### src/rtl/program_loader_if.sv
// ============================================================================
// Module      : program_loader_if
// Description : Byte-stream handshake plus instruction-memory write port
//               shared by the boot loader and its neighbours.
// Revision    : 1.0 - initial release
// ============================================================================
`default_nettype none

interface program_loader_if #(
    parameter int ADDR_WIDTH = 8
);
    logic [7:0]            rx_data;
    logic                  rx_valid;
    logic                  rx_ready;
    logic                  mem_we;
    logic [ADDR_WIDTH-1:0] mem_addr;
    logic [7:0]            mem_wdata;

    // Loader side: consumes the byte stream, drives the memory write port.
    modport slave (
        input  rx_data,
        input  rx_valid,
        output rx_ready,
        output mem_we,
        output mem_addr,
        output mem_wdata
    );

    // Environment side: byte source and instruction memory.
    modport master (
        output rx_data,
        output rx_valid,
        input  rx_ready,
        input  mem_we,
        input  mem_addr,
        input  mem_wdata
    );
endinterface

`default_nettype wire

### src/rtl/program_loader.sv
// ============================================================================
// Module      : program_loader
// Description : Framed boot loader: sync, length, address, payload, checksum.
//               Writes instruction memory and holds the MCU until verified.
// Revision    : 1.0 - initial release
// ============================================================================
`default_nettype none

module program_loader #(
    parameter logic [7:0] SYNC_BYTE  = 8'hA5,
    parameter int         ADDR_WIDTH = 8
) (
    input  wire logic                  clk,
    input  wire logic                  rst_n,
    program_loader_if.slave            bus,
    input  wire logic                  reload,
    output logic [ADDR_WIDTH-1:0]      boot_pc,
    output logic                       mcu_hold,
    output logic                       done,
    output logic                       error
);

    localparam logic [2:0] c_SYNC  = 3'd0;
    localparam logic [2:0] c_LEN   = 3'd1;
    localparam logic [2:0] c_ADDR  = 3'd2;
    localparam logic [2:0] c_DATA  = 3'd3;
    localparam logic [2:0] c_CHECK = 3'd4;
    localparam logic [2:0] c_RUN   = 3'd5;
    localparam logic [2:0] c_ERR   = 3'd6;

    logic [2:0]            r_state;
    logic [8:0]            r_count;
    logic [ADDR_WIDTH-1:0] r_wptr;
    logic [ADDR_WIDTH-1:0] r_pend_pc;
    logic [ADDR_WIDTH-1:0] r_boot_pc;
    logic [7:0]            r_csum;
    logic                  r_mem_we;
    logic [ADDR_WIDTH-1:0] r_mem_addr;
    logic [7:0]            r_mem_wdata;

    logic                  w_rx_ready;
    logic                  w_accept;

    assign w_rx_ready = (r_state != c_RUN) && (r_state != c_ERR);
    assign w_accept   = bus.rx_valid && w_rx_ready;

    assign bus.rx_ready  = w_rx_ready;
    assign bus.mem_we    = r_mem_we;
    assign bus.mem_addr  = r_mem_addr;
    assign bus.mem_wdata = r_mem_wdata;

    // Status flags decode straight from the state so they all move on one edge.
    assign boot_pc  = r_boot_pc;
    assign mcu_hold = (r_state != c_RUN);
    assign done     = (r_state == c_RUN);
    assign error    = (r_state == c_ERR);

    always_ff @(posedge clk or negedge rst_n) begin
        if (!rst_n) begin
            r_state     <= c_SYNC;
            r_count     <= 9'd0;
            r_wptr      <= '0;
            r_pend_pc   <= '0;
            r_boot_pc   <= '0;
            r_csum      <= 8'd0;
            r_mem_we    <= 1'b0;
            r_mem_addr  <= '0;
            r_mem_wdata <= 8'd0;
        end else begin
            r_mem_we <= 1'b0;
            case (r_state)
                c_SYNC: begin
                    if (w_accept && (bus.rx_data == SYNC_BYTE)) begin
                        r_state <= c_LEN;
                    end
                end
                c_LEN: begin
                    if (w_accept) begin
                        // A length byte of zero encodes a full 256-byte payload.
                        r_count <= {(bus.rx_data == 8'd0), bus.rx_data};
                        r_state <= c_ADDR;
                    end
                end
                c_ADDR: begin
                    if (w_accept) begin
                        r_wptr    <= ADDR_WIDTH'(bus.rx_data);
                        r_pend_pc <= ADDR_WIDTH'(bus.rx_data);
                        r_csum    <= 8'd0;
                        r_state   <= c_DATA;
                    end
                end
                c_DATA: begin
                    if (w_accept) begin
                        r_mem_we    <= 1'b1;
                        r_mem_addr  <= r_wptr;
                        r_mem_wdata <= bus.rx_data;
                        r_csum      <= r_csum + bus.rx_data;
                        r_wptr      <= r_wptr + 1'b1;
                        r_count     <= r_count - 9'd1;
                        if (r_count == 9'd1) begin
                            r_state <= c_CHECK;
                        end
                    end
                end
                c_CHECK: begin
                    if (w_accept) begin
                        if (bus.rx_data == r_csum) begin
                            r_boot_pc <= r_pend_pc;
                            r_state   <= c_RUN;
                        end else begin
                            r_state   <= c_ERR;
                        end
                    end
                end
                c_RUN, c_ERR: begin
                    if (reload) begin
                        r_state <= c_SYNC;
                    end
                end
                default: r_state <= c_SYNC;
            endcase
        end
    end

endmodule

`default_nettype wire

### src/flat_wrapper.sv
// flat-port wrapper written by rule: the top's interface ports become plain ports
module program_loader_flat 
#(
    parameter logic [7:0] SYNC_BYTE  = 8'hA5,
    parameter int         ADDR_WIDTH = 8
)
  (clk, rst_n, reload, boot_pc, mcu_hold, done, error, bus_rx_data, bus_rx_valid, bus_rx_ready, bus_mem_we, bus_mem_addr, bus_mem_wdata);
  program_loader_if #(.ADDR_WIDTH(ADDR_WIDTH)) bus_i ();
  input  wire logic clk;
  input  wire logic rst_n;
  input  wire logic reload;
  output logic [ADDR_WIDTH-1:0] boot_pc;
  output logic mcu_hold;
  output logic done;
  output logic error;
  input wire logic [$bits(bus_i.rx_data)-1:0] bus_rx_data;
  input wire logic [$bits(bus_i.rx_valid)-1:0] bus_rx_valid;
  output wire logic [$bits(bus_i.rx_ready)-1:0] bus_rx_ready;
  output wire logic [$bits(bus_i.mem_we)-1:0] bus_mem_we;
  output wire logic [$bits(bus_i.mem_addr)-1:0] bus_mem_addr;
  output wire logic [$bits(bus_i.mem_wdata)-1:0] bus_mem_wdata;
  assign bus_i.rx_data = bus_rx_data;
  assign bus_i.rx_valid = bus_rx_valid;
  assign bus_rx_ready = bus_i.rx_ready;
  assign bus_mem_we = bus_i.mem_we;
  assign bus_mem_addr = bus_i.mem_addr;
  assign bus_mem_wdata = bus_i.mem_wdata;
  program_loader #(.SYNC_BYTE(SYNC_BYTE), .ADDR_WIDTH(ADDR_WIDTH)) u_core (.clk(clk), .rst_n(rst_n), .bus(bus_i), .reload(reload), .boot_pc(boot_pc), .mcu_hold(mcu_hold), .done(done), .error(error));
endmodule
### config.mk
export PLATFORM = ihp-sg13g2
export DESIGN_NAME = program_loader_flat
export DESIGN_NICKNAME = d
export VERILOG_FILES = /design/src/rtl/program_loader_if.sv /design/src/rtl/program_loader.sv /design/src/flat_wrapper.sv
export SDC_FILE = /design/constraint.sdc
export NUM_CORES = 1
export LEC_CHECK = 0
export ABC_AREA = 0
export BUFFER_PORTS_ARGS = -buffer_cell sg13g2_buf_2
export CAP_MARGIN = 20
export CORE_UTILIZATION = 35
export CTS_CLUSTER_DIAMETER = 200
export DETAILED_ROUTE_END_ITERATION = 10
export GPL_TIMING_DRIVEN = 0
export RECOVER_POWER = 100
export SYNTH_ARGS = -nofsm -noshare
export SYNTH_HDL_FRONTEND = slang
export SYNTH_SLANG_ARGS = --single-unit
### constraint.sdc
create_clock -name clk -period 1.76 [get_ports clk]
set_clock_uncertainty 0.05 [all_clocks]
set_input_delay 0.088 -clock clk [delete_from_list [all_inputs] [get_ports clk]]
set_output_delay 0.088 -clock clk [all_outputs]
set_load 0.005 [all_outputs]
# After elaboration in Yosys (flattened, before gate mapping)
# Cells that the tools add are included.
dict set report word_totals {
  register_bits 61
  elab_cells 64
}
dict set report op_classes {
  n_addsub 3
  n_eq_ne 18
  muxes 20
  n_reduce_logical 14
}
# cell count
set ops {}
lappend ops {{2-to-1 mux 8 bit} 4}
lappend ops {{one-hot mux 8 bit (2 select lines)} 2}
lappend ops {{2-to-1 mux 3 bit} 7}
lappend ops {{2-to-1 mux 9 bit} 2}
lappend ops {{one-hot mux 3 bit (6 select lines)} 1}
lappend ops {{one-hot mux 9 bit (2 select lines)} 1}
lappend ops {{!= test 2 x 1 -> 1 bit, second input constant} 6}
lappend ops {{equality test 3 bit, second input constant} 3}
lappend ops {{equality test 9 x 1 -> 1 bit, second input constant} 1}
lappend ops {{AND reduction 3 bit} 3}
lappend ops {{subtractor 9 x 1 -> 9 bit, second input constant} 1}
lappend ops {{adder 8 x 1 -> 8 bit, second input constant} 1}
lappend ops {{adder 8 bit} 1}
lappend ops {{equality test 8 bit} 1}
lappend ops {{equality test 8 bit, second input constant} 1}
lappend ops {{logical NOT 8 bit} 1}
lappend ops {{AND reduction 7 bit} 1}
lappend ops {{equality test 3 x 2 -> 1 bit, second input constant} 2}
lappend ops {{!= test 3 bit, second input constant} 2}
lappend ops {{AND reduction 2 bit} 2}
lappend ops {{nonzero test 2 bit} 2}
lappend ops {{equality test 3 x 1 -> 1 bit, second input constant} 1}
lappend ops {{logical AND 1 bit} 3}
lappend ops {{logical NOT 3 bit} 1}
lappend ops {{4 further kinds} 5}

# Logic depth before layout (Yosys ltp)
# Gate-level depths: netlist of the first run.
dict set report depth {
  ltp_word 6
  ltp_mapped 8
  ltp_nobuf 7
}

# Worst setup path after synthesis of the first run
# No wires, ideal clock.
dict set report synth_timing {
  kind {register to register}
  startpoint {reg u_core.r_csum[0]}
  endpoint {reg u_core.r_csum[7]}
  setup_time_ps 130
  arrival_time_ps 1095
  t_required_ps 1580
  path_slack_ps 485
  stages_incl_launch_ff 8
  path_cell_list {dfrbpq_1 -> a21o_1 -> a221oi_1 -> o21ai_1 -> and2_1 -> a221oi_1 -> mux2_1 -> o21ai_1}
}
dict set report synth_between {
  elab_chain_len 3
}
# item line_no
set synth_lines {}
lappend synth_lines {{start, declared} program_loader.sv:36} ;# logic [7:0] r_csum;
lappend synth_lines {{start signal, assigned} program_loader.sv:97} ;# r_csum <= r_csum + bus.rx_data;
lappend synth_lines {{adder 8 bit} program_loader.sv:97}
lappend synth_lines {{2-to-1 mux 8 bit} program_loader.sv:93} ;# if (w_accept) begin
lappend synth_lines {{one-hot mux 8 bit (2 select lines)} program_loader.sv:71} ;# case (r_state)
# No other way between the ends. The select of a mux whose other input is x is not followed.
# A chain may end at the register's enable or synchronous reset.

# Worst setup path after layout of the first run
dict set report layout_timing {
  startpoint {reg u_core.r_state[0]}
  endpoint {reg u_core.r_wptr[4]}
}
dict set report layout_between {
  elab_chain_len 5
  word_cells_on_any_way 11
  classes_between {eq/ne (6); mux (1); reduce/logical (4)}
}
# item line_no
set layout_lines {}
lappend layout_lines {{start, declared} program_loader.sv:31} ;# logic [2:0] r_state;
lappend layout_lines {{start signal, assigned} program_loader.sv:60} ;# r_state <= c_SYNC;
lappend layout_lines {{start signal, assigned} program_loader.sv:74} ;# r_state <= c_LEN;
lappend layout_lines {{start signal, assigned} program_loader.sv:81} ;# r_state <= c_ADDR;
lappend layout_lines {{!= test 3 bit} program_loader.sv:44} ;# assign w_rx_ready = (r_state != c_RUN) && (r_state != c_ERR);
lappend layout_lines {{logical AND 1 bit} program_loader.sv:44}
lappend layout_lines {{logical AND 1 bit} program_loader.sv:45} ;# assign w_accept = bus.rx_valid && w_rx_ready;
lappend layout_lines {{!= test 2 x 1 -> 1 bit (no line)} --}
lappend layout_lines {{AND reduction 3 bit (no line)} --}
lappend layout_lines {{end signal, assigned} program_loader.sv:86} ;# r_wptr <= ADDR_WIDTH'(bus.rx_data);
lappend layout_lines {{end signal, assigned} program_loader.sv:98} ;# r_wptr <= r_wptr + 1'b1;
lappend layout_lines {{end, declared} program_loader.sv:33} ;# logic [ADDR_WIDTH-1:0] r_wptr;
# Parallel ways exist; a longest one is shown, timed or not.

==> results of run 1 <==
[layout by cell type, fill, tap and decap left out, drive strengths merged, types with 13 or more instances in the layout]
cell | Yosys | final
a21oi | 20 | 20
a22oi | 13 | 13
and2 | 15 | 15
buf | 23 | 111
dfrbpq | 61 | 61
inv | 19 | 22
mux2 | 35 | 35
nand2 | 28 | 28
nor2 | 18 | 18
o21ai | 45 | 45
[area by class of cell]
type,count,area (µm²)
multi-input combinational,245,2640
fill,1028,9690
buffer,23,245
timing repair buffer,77,642
clock inverter,3,16.3
clock buffer,17,392
sequential,61,2990
inverter,19,103
[synthesized netlist by cell type (all sizes together), types with 4 or more instances]
cell / n
a21o: 7
nand4: 4
nand2: 28
buf: 23
mux2: 35
and2: 15
xnor2: 4
dfrbpq: 61
inv: 19
a22oi: 13
nand3b: 5
or2: 8
a21oi: 20
a221oi: 5
xor2: 4
o21ai: 45
nand3: 5
nor2b: 4
nor3: 9
nand2b: 9
nor2: 18
[power by group]
group | switching [µW] | internal, µW
Clock | 392 | 689
Sequential | 254 | 2650
Combinational | 823 | 747
[through the flow]
step	setup TNS, ns	util (%)
detailed placement	-1.39	39.3
CTS	0	42.2
finish	0	42.0
global route	-0.00229	42.0
global placement	0	37.9
floorplan	0	-
[metal layers]
layer / GRT usage [%] / vias up / wire length, µm
Metal1: - / 1458 / -
Metal2: 15.0 / 1267 / 6030
Metal3: 9.73 / 76 / 5320
Metal4: 0.411 / 0 / 526
Metal5: 0 / - / 0
[sequential cells by signal (all words and copies together) (netlist names)]
register	count
u_core.r_count	9
u_core.boot_pc	8
u_core.bus.mem_addr	8
u_core.bus.mem_wdata	8
u_core.r_csum	8
u_core.r_pend_pc	8
u_core.r_wptr	8
u_core.r_state	3
u_core.bus.mem_we	1
[path summary, 6_finish.rpt]
| check | slack (ns) | cells after the start | from | to |
|---|---|---|---|---|
| worst max-delay path | 0.14 | 10 | u_core.r_state[0]$_DFFE_PN0P_ | u_core.r_wptr[4]$_DFFE_PN0P_ |
| worst min register to register | 0.24 | 2 | u_core.r_pend_pc[4]$_DFFE_PN0P_ | u_core.r_pend_pc[4]$_DFFE_PN0P_ |
| worst max register to register | 0.14 | 10 | u_core.r_state[0]$_DFFE_PN0P_ | u_core.r_wptr[4]$_DFFE_PN0P_ |
| max in group asynchronous | 0.49 | 7 | rst_n | u_core.boot_pc[5]$_DFFE_PN0P_ |
| min in group asynchronous | 0.37 | 3 | rst_n | u_core.r_count[8]$_DFFE_PN0P_ |
| worst min-delay path | 0.03 | 3 | bus_rx_data[5] | u_core.r_pend_pc[5]$_DFFE_PN0P_ |
[worst max-delay path: cells and delay by family, from the launching register on]
family                 cells  cell delay [ns]
buffers and inverters      7             0.96
AND/OR/NAND/NOR            1             0.12
flip-flops                 1             0.17
AO/OA/AOI/OAI              2             0.20
[cells by family (layout without fill, tap and decap cells)]
logic type / count (synthesis) / count (layout) / share of synthesized area [%]
multiplexers: 35 / 35 / 10.7
XOR/XNOR: 8 / 8 / 1.94
AO/OA/AOI/OAI: 90 / 90 / 14.9
flip-flops: 61 / 61 / 49.9
AND/OR/NAND/NOR: 112 / 112 / 16.6
buffers and inverters: 42 / 139 / 6.00
[repair_timing]
| item | 4_1_cts | 5_1_grt |
|---|---|---|
| endpoints found under the hold margin | 6 | 2 |
| gates resized for setup | 2 | 2 |
| hold buffers | 4 | 2 |
| endpoints found under the setup margin | 8 | 6 |
==> summary.txt, run 1 <==
post-placement cell area: 6570 µm²
setup bufs post-CTS: 0
Synth Instances: 348
sequential fraction of the synthesis area: 49.9%
failing checks: max-fanout violations
placed cells: 419
post-DP HPWL: 9250 µm
IO buf count: 38
WP data arrival: 1.79 ns
fin. max-slew vios: 0
Cell Area, Synth: 5990 µm²
status: finished, violations left
post-synth top area share: 49.9%
clock sink count: 61
largest net degree at the start of global routing: 17
vias per std cell: 6.29
Final period util: 92.2%
Chip Width: 166 µm
vias post-DR: 2,801
DP Worst Slack: -0.131 ns
final WL: 11,900 µm
initial drt markers: 159
worst path cell trace: buf_1 > buf_1 > buf_1 > and2_1 > buf_2 > buf_1 > buf_1 > buf_2 > a21o_1 > a22oi_1
Slowest-stage cell, CP: dfrbpq_1
Tmin final: 1.62 ns
setup ws final: 0.137 ns
max-fanout violation count: 1
Critical Path RT: 1.92 ns
first-pass GRT wire length: 19,000 µm
clock root buffer: buf_4
YS warnings: 1
Peak Freq: 616 MHz
CTS tree: built
fin cells: 445
PwrDens: 791 nW/µm²
Detail Route Antenna Nets: 0
count of cell types in the netlist: 33
WHS: 0.0333 ns
fraction of layout cells with a size suffix above 1: 9.89%
clock buffer depth: 2
die area: 27,500 µm²
RD Place Congestion: 0.489
drt wl/cell: 26.7 µm
H-tree depth: 4
Finished Cell Area: 7030 µm²
Clk Latency, worst-skew pair: 0.34 ns
Worst Setup End Kind: flop
Leak: 0.646 µW
Starting Density: 35.8%
most frequent CP cell: buf_1
clk slew on worst S/H paths: 0.03 ns
worst slew pin tran: 0.308 ns
Area Overhead vs Synth: 17.4%
Setup violations, final: 0
row count: 34
Post-layout nets: 456
total grt overflow: 0
largest area contributor in the netlist: dfrbpq_1
final hold viol count: 0
syn_nets: 360
maximum vdd ir drop: 9250 µV
Setup CP Type: reg -> reg
number of CTS-inserted buffers: 17
initial antenna violation count: 0
crit start category: flop
vias in the first global route: 2,872
Die Y: 166 µm
I/O pins: 41
Hold WC Path Type: in -> reg
CP Max Fanout: 8
Max-cap violations: 0
top post-synthesis cells by area: dfrbpq_1, mux2_1, o21ai_1
DRC: 0
CP peak stage delay: 0.17 ns
relative slew slack: 87.7%
All-Layer GR Usage: 6.13%
top_reg_cell synth: dfrbpq_1
TritonRoute pass-1 iters: 4
antenna diode count: 0
Well Taps: 0
core region area: 16,700 µm²
Synth Register Bits: 61
Power Total: 5560 µW
syn avg cell area: 17.2 µm²
Power figures use the tool's default switching activity.
==> run 2: changes to the inputs <==
CTS_BUF_LIST = sg13g2_buf_2   (was not set)
SKIP_CTS_REPAIR_TIMING = 1   (was not set)
==> run 2 against run 1 <==
Net effect: sequential cell count unchanged; sequential share of layout area grew 1.5 points; critical path depth down 1; largest cell class unchanged; the flow still finishes with violations (max-fanout violations); cell count stayed put; via count decreased by 0.25%; hold slack got worse by 0.018 ns; clock-buffer cell count unchanged; highest routed layer is now Metal5; global-route usage hardly changed; largest power group unchanged.
==> summary.txt, run 2 (synthesis results as in run 1) <==
fill count: 1,037
placed cells: 419
All-Layer GR Usage: 6.11%
Max-cap violations: 0
post-DP HPWL: 9250 µm
sequential power share: 58.2%
initial antenna violation count: 0
CP Max Fanout: 8
clock sink count: 61
relative slew slack: 87.7%
largest net degree at the start of global routing: 17
Power Total: 4980 µW
RD Place Congestion: 0.489
Top reg by flops: u_core.r_count
DP Worst Slack: -0.131 ns
Worst Setup End Kind: flop
row count: 34
vias in the first global route: 2,863
I/O pins: 41
Post-layout nets: 456
Die Y: 166 µm
fin. max-slew vios: 0
most common cell after layout, fill and taps aside: buf_1
failing checks: max-fanout violations
worst slew pin tran: 0.309 ns
fraction of layout cells with a size suffix above 1: 10.1%
Tmin final: 1.64 ns
Final period util: 93.1%
sw power: 1400 µW
vias per std cell: 6.28
Leak: 0.654 µW
Setup CP Type: in -> reg
initial drt markers: 174
clock share of power: 10.2%
vias post-DR: 2,794
IO buf count: 38
Finished Cell Area: 6790 µm²
max-fanout violation count: 1
clk slew on worst S/H paths: 0.05 ns
Setup violations, final: 0
Clk Latency, worst-skew pair: 0.33 ns
H-tree depth: 4
Critical Path RT: 1.91 ns
PwrDens: 733 nW/µm²
clock buffer depth: 2
total grt overflow: 0
Well Taps: 0
TritonRoute pass-1 iters: 4
final hold viol count: 0
final WL: 12,000 µm
status: finished, violations left
commonest non-fill, non-tap cells in the layout: buf_1, dfrbpq_1, o21ai_1, buf_2, mux2_1
FF-to-FF setup slack: 0.13 ns
fin cells: 445
power share of the combinational group: 31.7%
number of CTS-inserted buffers: 17
antenna diode count: 0
r2r endpoint: u_core.boot_pc[5]$_DFFE_PN0P_
RSZ-0062 raised after global routing: no
Chip Width: 166 µm
WP data arrival: 1.79 ns
CTS tree: built
sw frac: 28.1%
Largest register FFs: 9
first-pass GRT wire length: 18,900 µm
Hold WC Path Type: in -> async
post-placement cell area: 6570 µm²
setup ws final: 0.121 ns
Starting Density: 35.8%
drt wl/cell: 26.9 µm
DRC: 0
crit start category: input pin
Peak Freq: 610 MHz
die area: 27,500 µm²
maximum vdd ir drop: 6080 µV
Area Overhead vs Synth: 13.4%
R2R depth: 6
worst reg2reg startpoint: u_core.r_csum[5]$_DFFE_PN0P_
core region area: 16,700 µm²
clock root buffer: buf_2
Detail Route Antenna Nets: 0
Pint: 3580 µW
-- run 2: changes by cell type in the layout (fill, tap and decap cells not counted) --
cell,before,now
buf_8,17,1
buf_1,72,71
buf_2,17,35
buf_4,4,3
-- run 2: critical path, stage by stage --
cell and delay [ns]:
dlygate4sd3_1 0.35, buf_2 0.09, buf_2 0.10, buf_1 0.18, nand2_1 0.11, a21oi_1 0.08
nand4_1 0.25, nor2_2 0.31, mux2_1 0.22
-- run 2: power by group through the flow --
stage               sequential, µW  combinational (µW)  clock (µW)
finish                        2890                1580         506
global route                  2940                1760         580
CTS                           2900                1610         519
detailed placement            2930                1590           0
global placement              2900                1480           0
floorplan                     2860                1110           0
-- run 2: layout make-up --
type                    count  area [µm²]  area share [%]
flip-flops and latches     61        2990            44.0
clock inverters             3        16.3           0.240
multi-input cells         245        2640            38.9
inverters                  19         103            1.52
repair buffers             77         644            9.48
clock buffers              17         154            2.27
plain buffers              23         245            3.61
-- run 2: layer usage --
| metal | GRT usage, % | routed length, µm | vias up |
|---|---|---|---|
| Metal4 | 0.411 | 361 | 2 |
| Metal1 | - | - | 1450 |
| Metal2 | 14.9 | 6200 | 1285 |
| Metal3 | 9.73 | 5390 | 57 |
| Metal5 | 0 | 20 | - |
-- run 2: per-stage QoR --
stage | utilization, % | setup TNS, ns | hold slack, ns
floorplan | - | 0 | 0.135
global placement | 37.9 | 0 | 0.225
detailed placement | 39.3 | -1.39 | 0.237
CTS | 40.3 | -1.18 | -0.0973
global route | 40.6 | 0 | 0.000309
finish | 40.6 | 0 | 0.0153
-- run 2: worst max-delay path by stage --
stage / start / end / slack (ns)
after floorplan: u_core.r_csum[0]$_DFFE_PN0P_ / u_core.r_csum[7]$_DFFE_PN0P_ / 0.48
after global placement: u_core.r_csum[5]$_DFFE_PN0P_ / u_core.boot_pc[3]$_DFFE_PN0P_ / 0.20
after detailed placement: u_core.r_state[1]$_DFFE_PN0P_ / u_core.r_state[2]$_DFFE_PN0P_ / -0.13
after CTS: u_core.r_state[1]$_DFFE_PN0P_ / u_core.r_state[2]$_DFFE_PN0P_ / -0.18
after global routing: u_core.r_csum[5]$_DFFE_PN0P_ / u_core.boot_pc[6]$_DFFE_PN0P_ / 0.006
final: bus_rx_data[6] / u_core.boot_pc[5]$_DFFE_PN0P_ / 0.12
==> run 3: changes to the inputs <==
ABC_AREA = 1   (was 0)
==> run 3 against run 2 <==
Net effect: the flow still finishes with violations (max-fanout violations); clock power is 2% higher; core utilization is 0.40 points higher; area after synthesis is 9.2% lower; power is 9.2% lower; sequential share of layout area is 4.4 points higher; clock-buffer cell count stayed put; global-route usage is 0.095 points lower; die area is 7.3% lower.
==> summary.txt, run 3 <==
syn_nets: 351
DP Worst Slack: 0.0930 ns
PwrDens: 732 nW/µm²
busiest layer in global routing: Metal2
initial drt markers: 159
DRC: 0
final hold viol count: 0
Largest register FFs: 9
Final period util: 92.2%
Well Taps: 0
max-fanout violation count: 1
most common cell after layout, fill and taps aside: dfrbpq_1
Setup TNS: 0 ns
CP top delay family: buffers and inverters
YS warnings: 1
Clk Latency, worst-skew pair: 0.33 ns
clock sink count: 61
Setup CP Type: reg -> reg
antenna diode count: 0
post-synth top area share: 55.0%
fin util: 41.0%
clk slew on worst S/H paths: 0.06 ns
Metal2 GRT Util: 15.0%
Setup violations, final: 0
top_reg_cell synth: dfrbpq_1
die area: 25,500 µm²
most instantiated cells after synthesis: dfrbpq_1, nand2_1, inv_1
crit start category: flop
Leak: 0.577 µW
post-placement cell area: 5950 µm²
worst slew pin tran: 0.316 ns
row count: 32
vias per std cell: 6.05
Synth Instances: 339
sequential fraction of the synthesis area: 55.0%
setup ws final: 0.137 ns
Worst Setup End Kind: flop
Buf+Inv Stages, Crit Path: 6
RD Place Congestion: 0.485
failing checks: max-fanout violations
Slowest-stage cell, CP: dfrbpq_1
top-count cell post-synth: dfrbpq_1
Critical Path RT: 1.91 ns
GR Util Metal3: 9.67%
count of cell types in the netlist: 24
Max-cap violations: 0
vias post-DR: 2,582
relative slew slack: 87.4%
status: finished, violations left
number of CTS-inserted buffers: 17
Synth Register Bits: 61
final WL: 11,100 µm
vias in the first global route: 2,629
initial antenna violation count: 0
Top reg by flops: u_core.r_count
RSZ-0062 raised after global routing: no
clock buffer depth: 2
CP Max Fanout: 8
commonest non-fill, non-tap cells in the layout: dfrbpq_1, buf_1, nand2_1, inv_1
largest area contributor in the netlist: dfrbpq_1
CP peak stage delay: 0.24 ns
Metal4 Usage GRT: 0%
first-pass GRT wire length: 17,100 µm
drt wl/cell: 26.0 µm
All-Layer GR Usage: 6.01%
IO buf count: 40
fin. max-slew vios: 0
Chip Width: 160 µm
Finished Cell Area: 6170 µm²
WP data arrival: 1.77 ns
Cell Area, Synth: 5440 µm²
CTS tree: built
largest net degree at the start of global routing: 17
Hold WC Path Type: in -> reg
clock root buffer: buf_2
worst path cell trace: inv_1 > nor3_2 > inv_1 > nor2_2 > buf_4 > buf_2 > buf_1 > buf_1 > a21oi_1
post-DP HPWL: 8540 µm
total grt overflow: 0
maximum vdd ir drop: 9020 µV
Area Overhead vs Synth: 13.4%
Die Y: 160 µm
TritonRoute pass-1 iters: 4
Peak Freq: 616 MHz
fraction of layout cells with a size suffix above 1: 11.9%
H-tree depth: 4
Post-layout nets: 438
I/O pins: 41
Power Total: 4520 µW
top post-synthesis cells by area: dfrbpq_1, nand2_1, o21ai_1
core region area: 15,000 µm²
syn avg cell area: 16.0 µm²
Tmin final: 1.62 ns
Starting Density: 36.2%
Detail Route Antenna Nets: 0
fill count: 960
run 3: cell types whose count changed after synthesis, moves of 13 or more:
cell and delta:
and2_1 -14, a21oi_1 +13, nand2_2 +14, mux2_1 -23
nor2_1 +20, inv_1 +24, nand2_1 +19
run 3: logic make-up (layout without fill, tap and decap cells):
group                     count (synthesis)  after routing  synth area share (%)
xor gates and xnor gates                  8              8                  2.14
buffers and inverters                    53            141                  5.84
and+or+nand+nor                         122            122                  18.8
AOI/OAI and AO/OA                        85             85                  15.0
DFF                                      61             61                  55.0
muxes                                    10             10                  3.34
run 3: report_power, final:
group          switching [µW]  internal (µW)  total (µW)
Combinational             725            455        1180
Clock                     325            192         518
Sequential                211           2610        2820
Total                    1260           3250        4520
run 3: layout make-up:
class                   instances  area [µm²]  share of cell area [%]
flip-flops and latches         61        2990                    48.4
multi-input cells             225        2120                    34.3
repair buffers                 68         581                    9.41
inverters                      44         241                    3.91
clock buffers                  17         154                    2.50
plain buffers                   9        72.6                    1.18
clock inverters                 3        16.3                   0.265
run 3: path summary, 6_finish.rpt:
path | startpoint | endpoint | slack, ns | cells past startpoint
setup / recovery | u_core.r_state[1]$_DFFE_PN0P_ | u_core.bus.mem_wdata[5]$_DFFE_PN0P_ | 0.14 | 9
hold / removal | bus_rx_data[2] | u_core.bus.mem_wdata[2]$_DFFE_PN0P_ | 0.008 | 3
setup reg to reg | u_core.r_state[1]$_DFFE_PN0P_ | u_core.bus.mem_wdata[5]$_DFFE_PN0P_ | 0.14 | 9
hold reg to reg | u_core.r_pend_pc[4]$_DFFE_PN0P_ | u_core.r_pend_pc[4]$_DFFE_PN0P_ | 0.25 | 2
max in group asynchronous | rst_n | u_core.boot_pc[6]$_DFFE_PN0P_ | 1.05 | 4
min in group asynchronous | rst_n | u_core.r_state[2]$_DFFE_PN0P_ | 0.08 | 2
run 3: worst register-to-register path, delay by kind of cell (launching register included):
kind,cells,stage delay (ns)
AO/OA/AOI/OAI,1,0.10
buffers and inverters,6,0.86
flip-flops,1,0.24
AND/OR/NAND/NOR,2,0.24
run 3: routing by layer:
metal	wire length, µm	part of all wire [%]
Metal5	0	0
Metal4	331	3.0
Metal2	5730	52
Metal3	5060	45
run 3: through the flow:
step	hold WS (ns)	cells
after floorplan	0.135	339
final	0.00790	427
after detailed placement	0.231	400
after CTS	-0.0637	420
after global placement	0.228	379
after global routing	0.00145	427
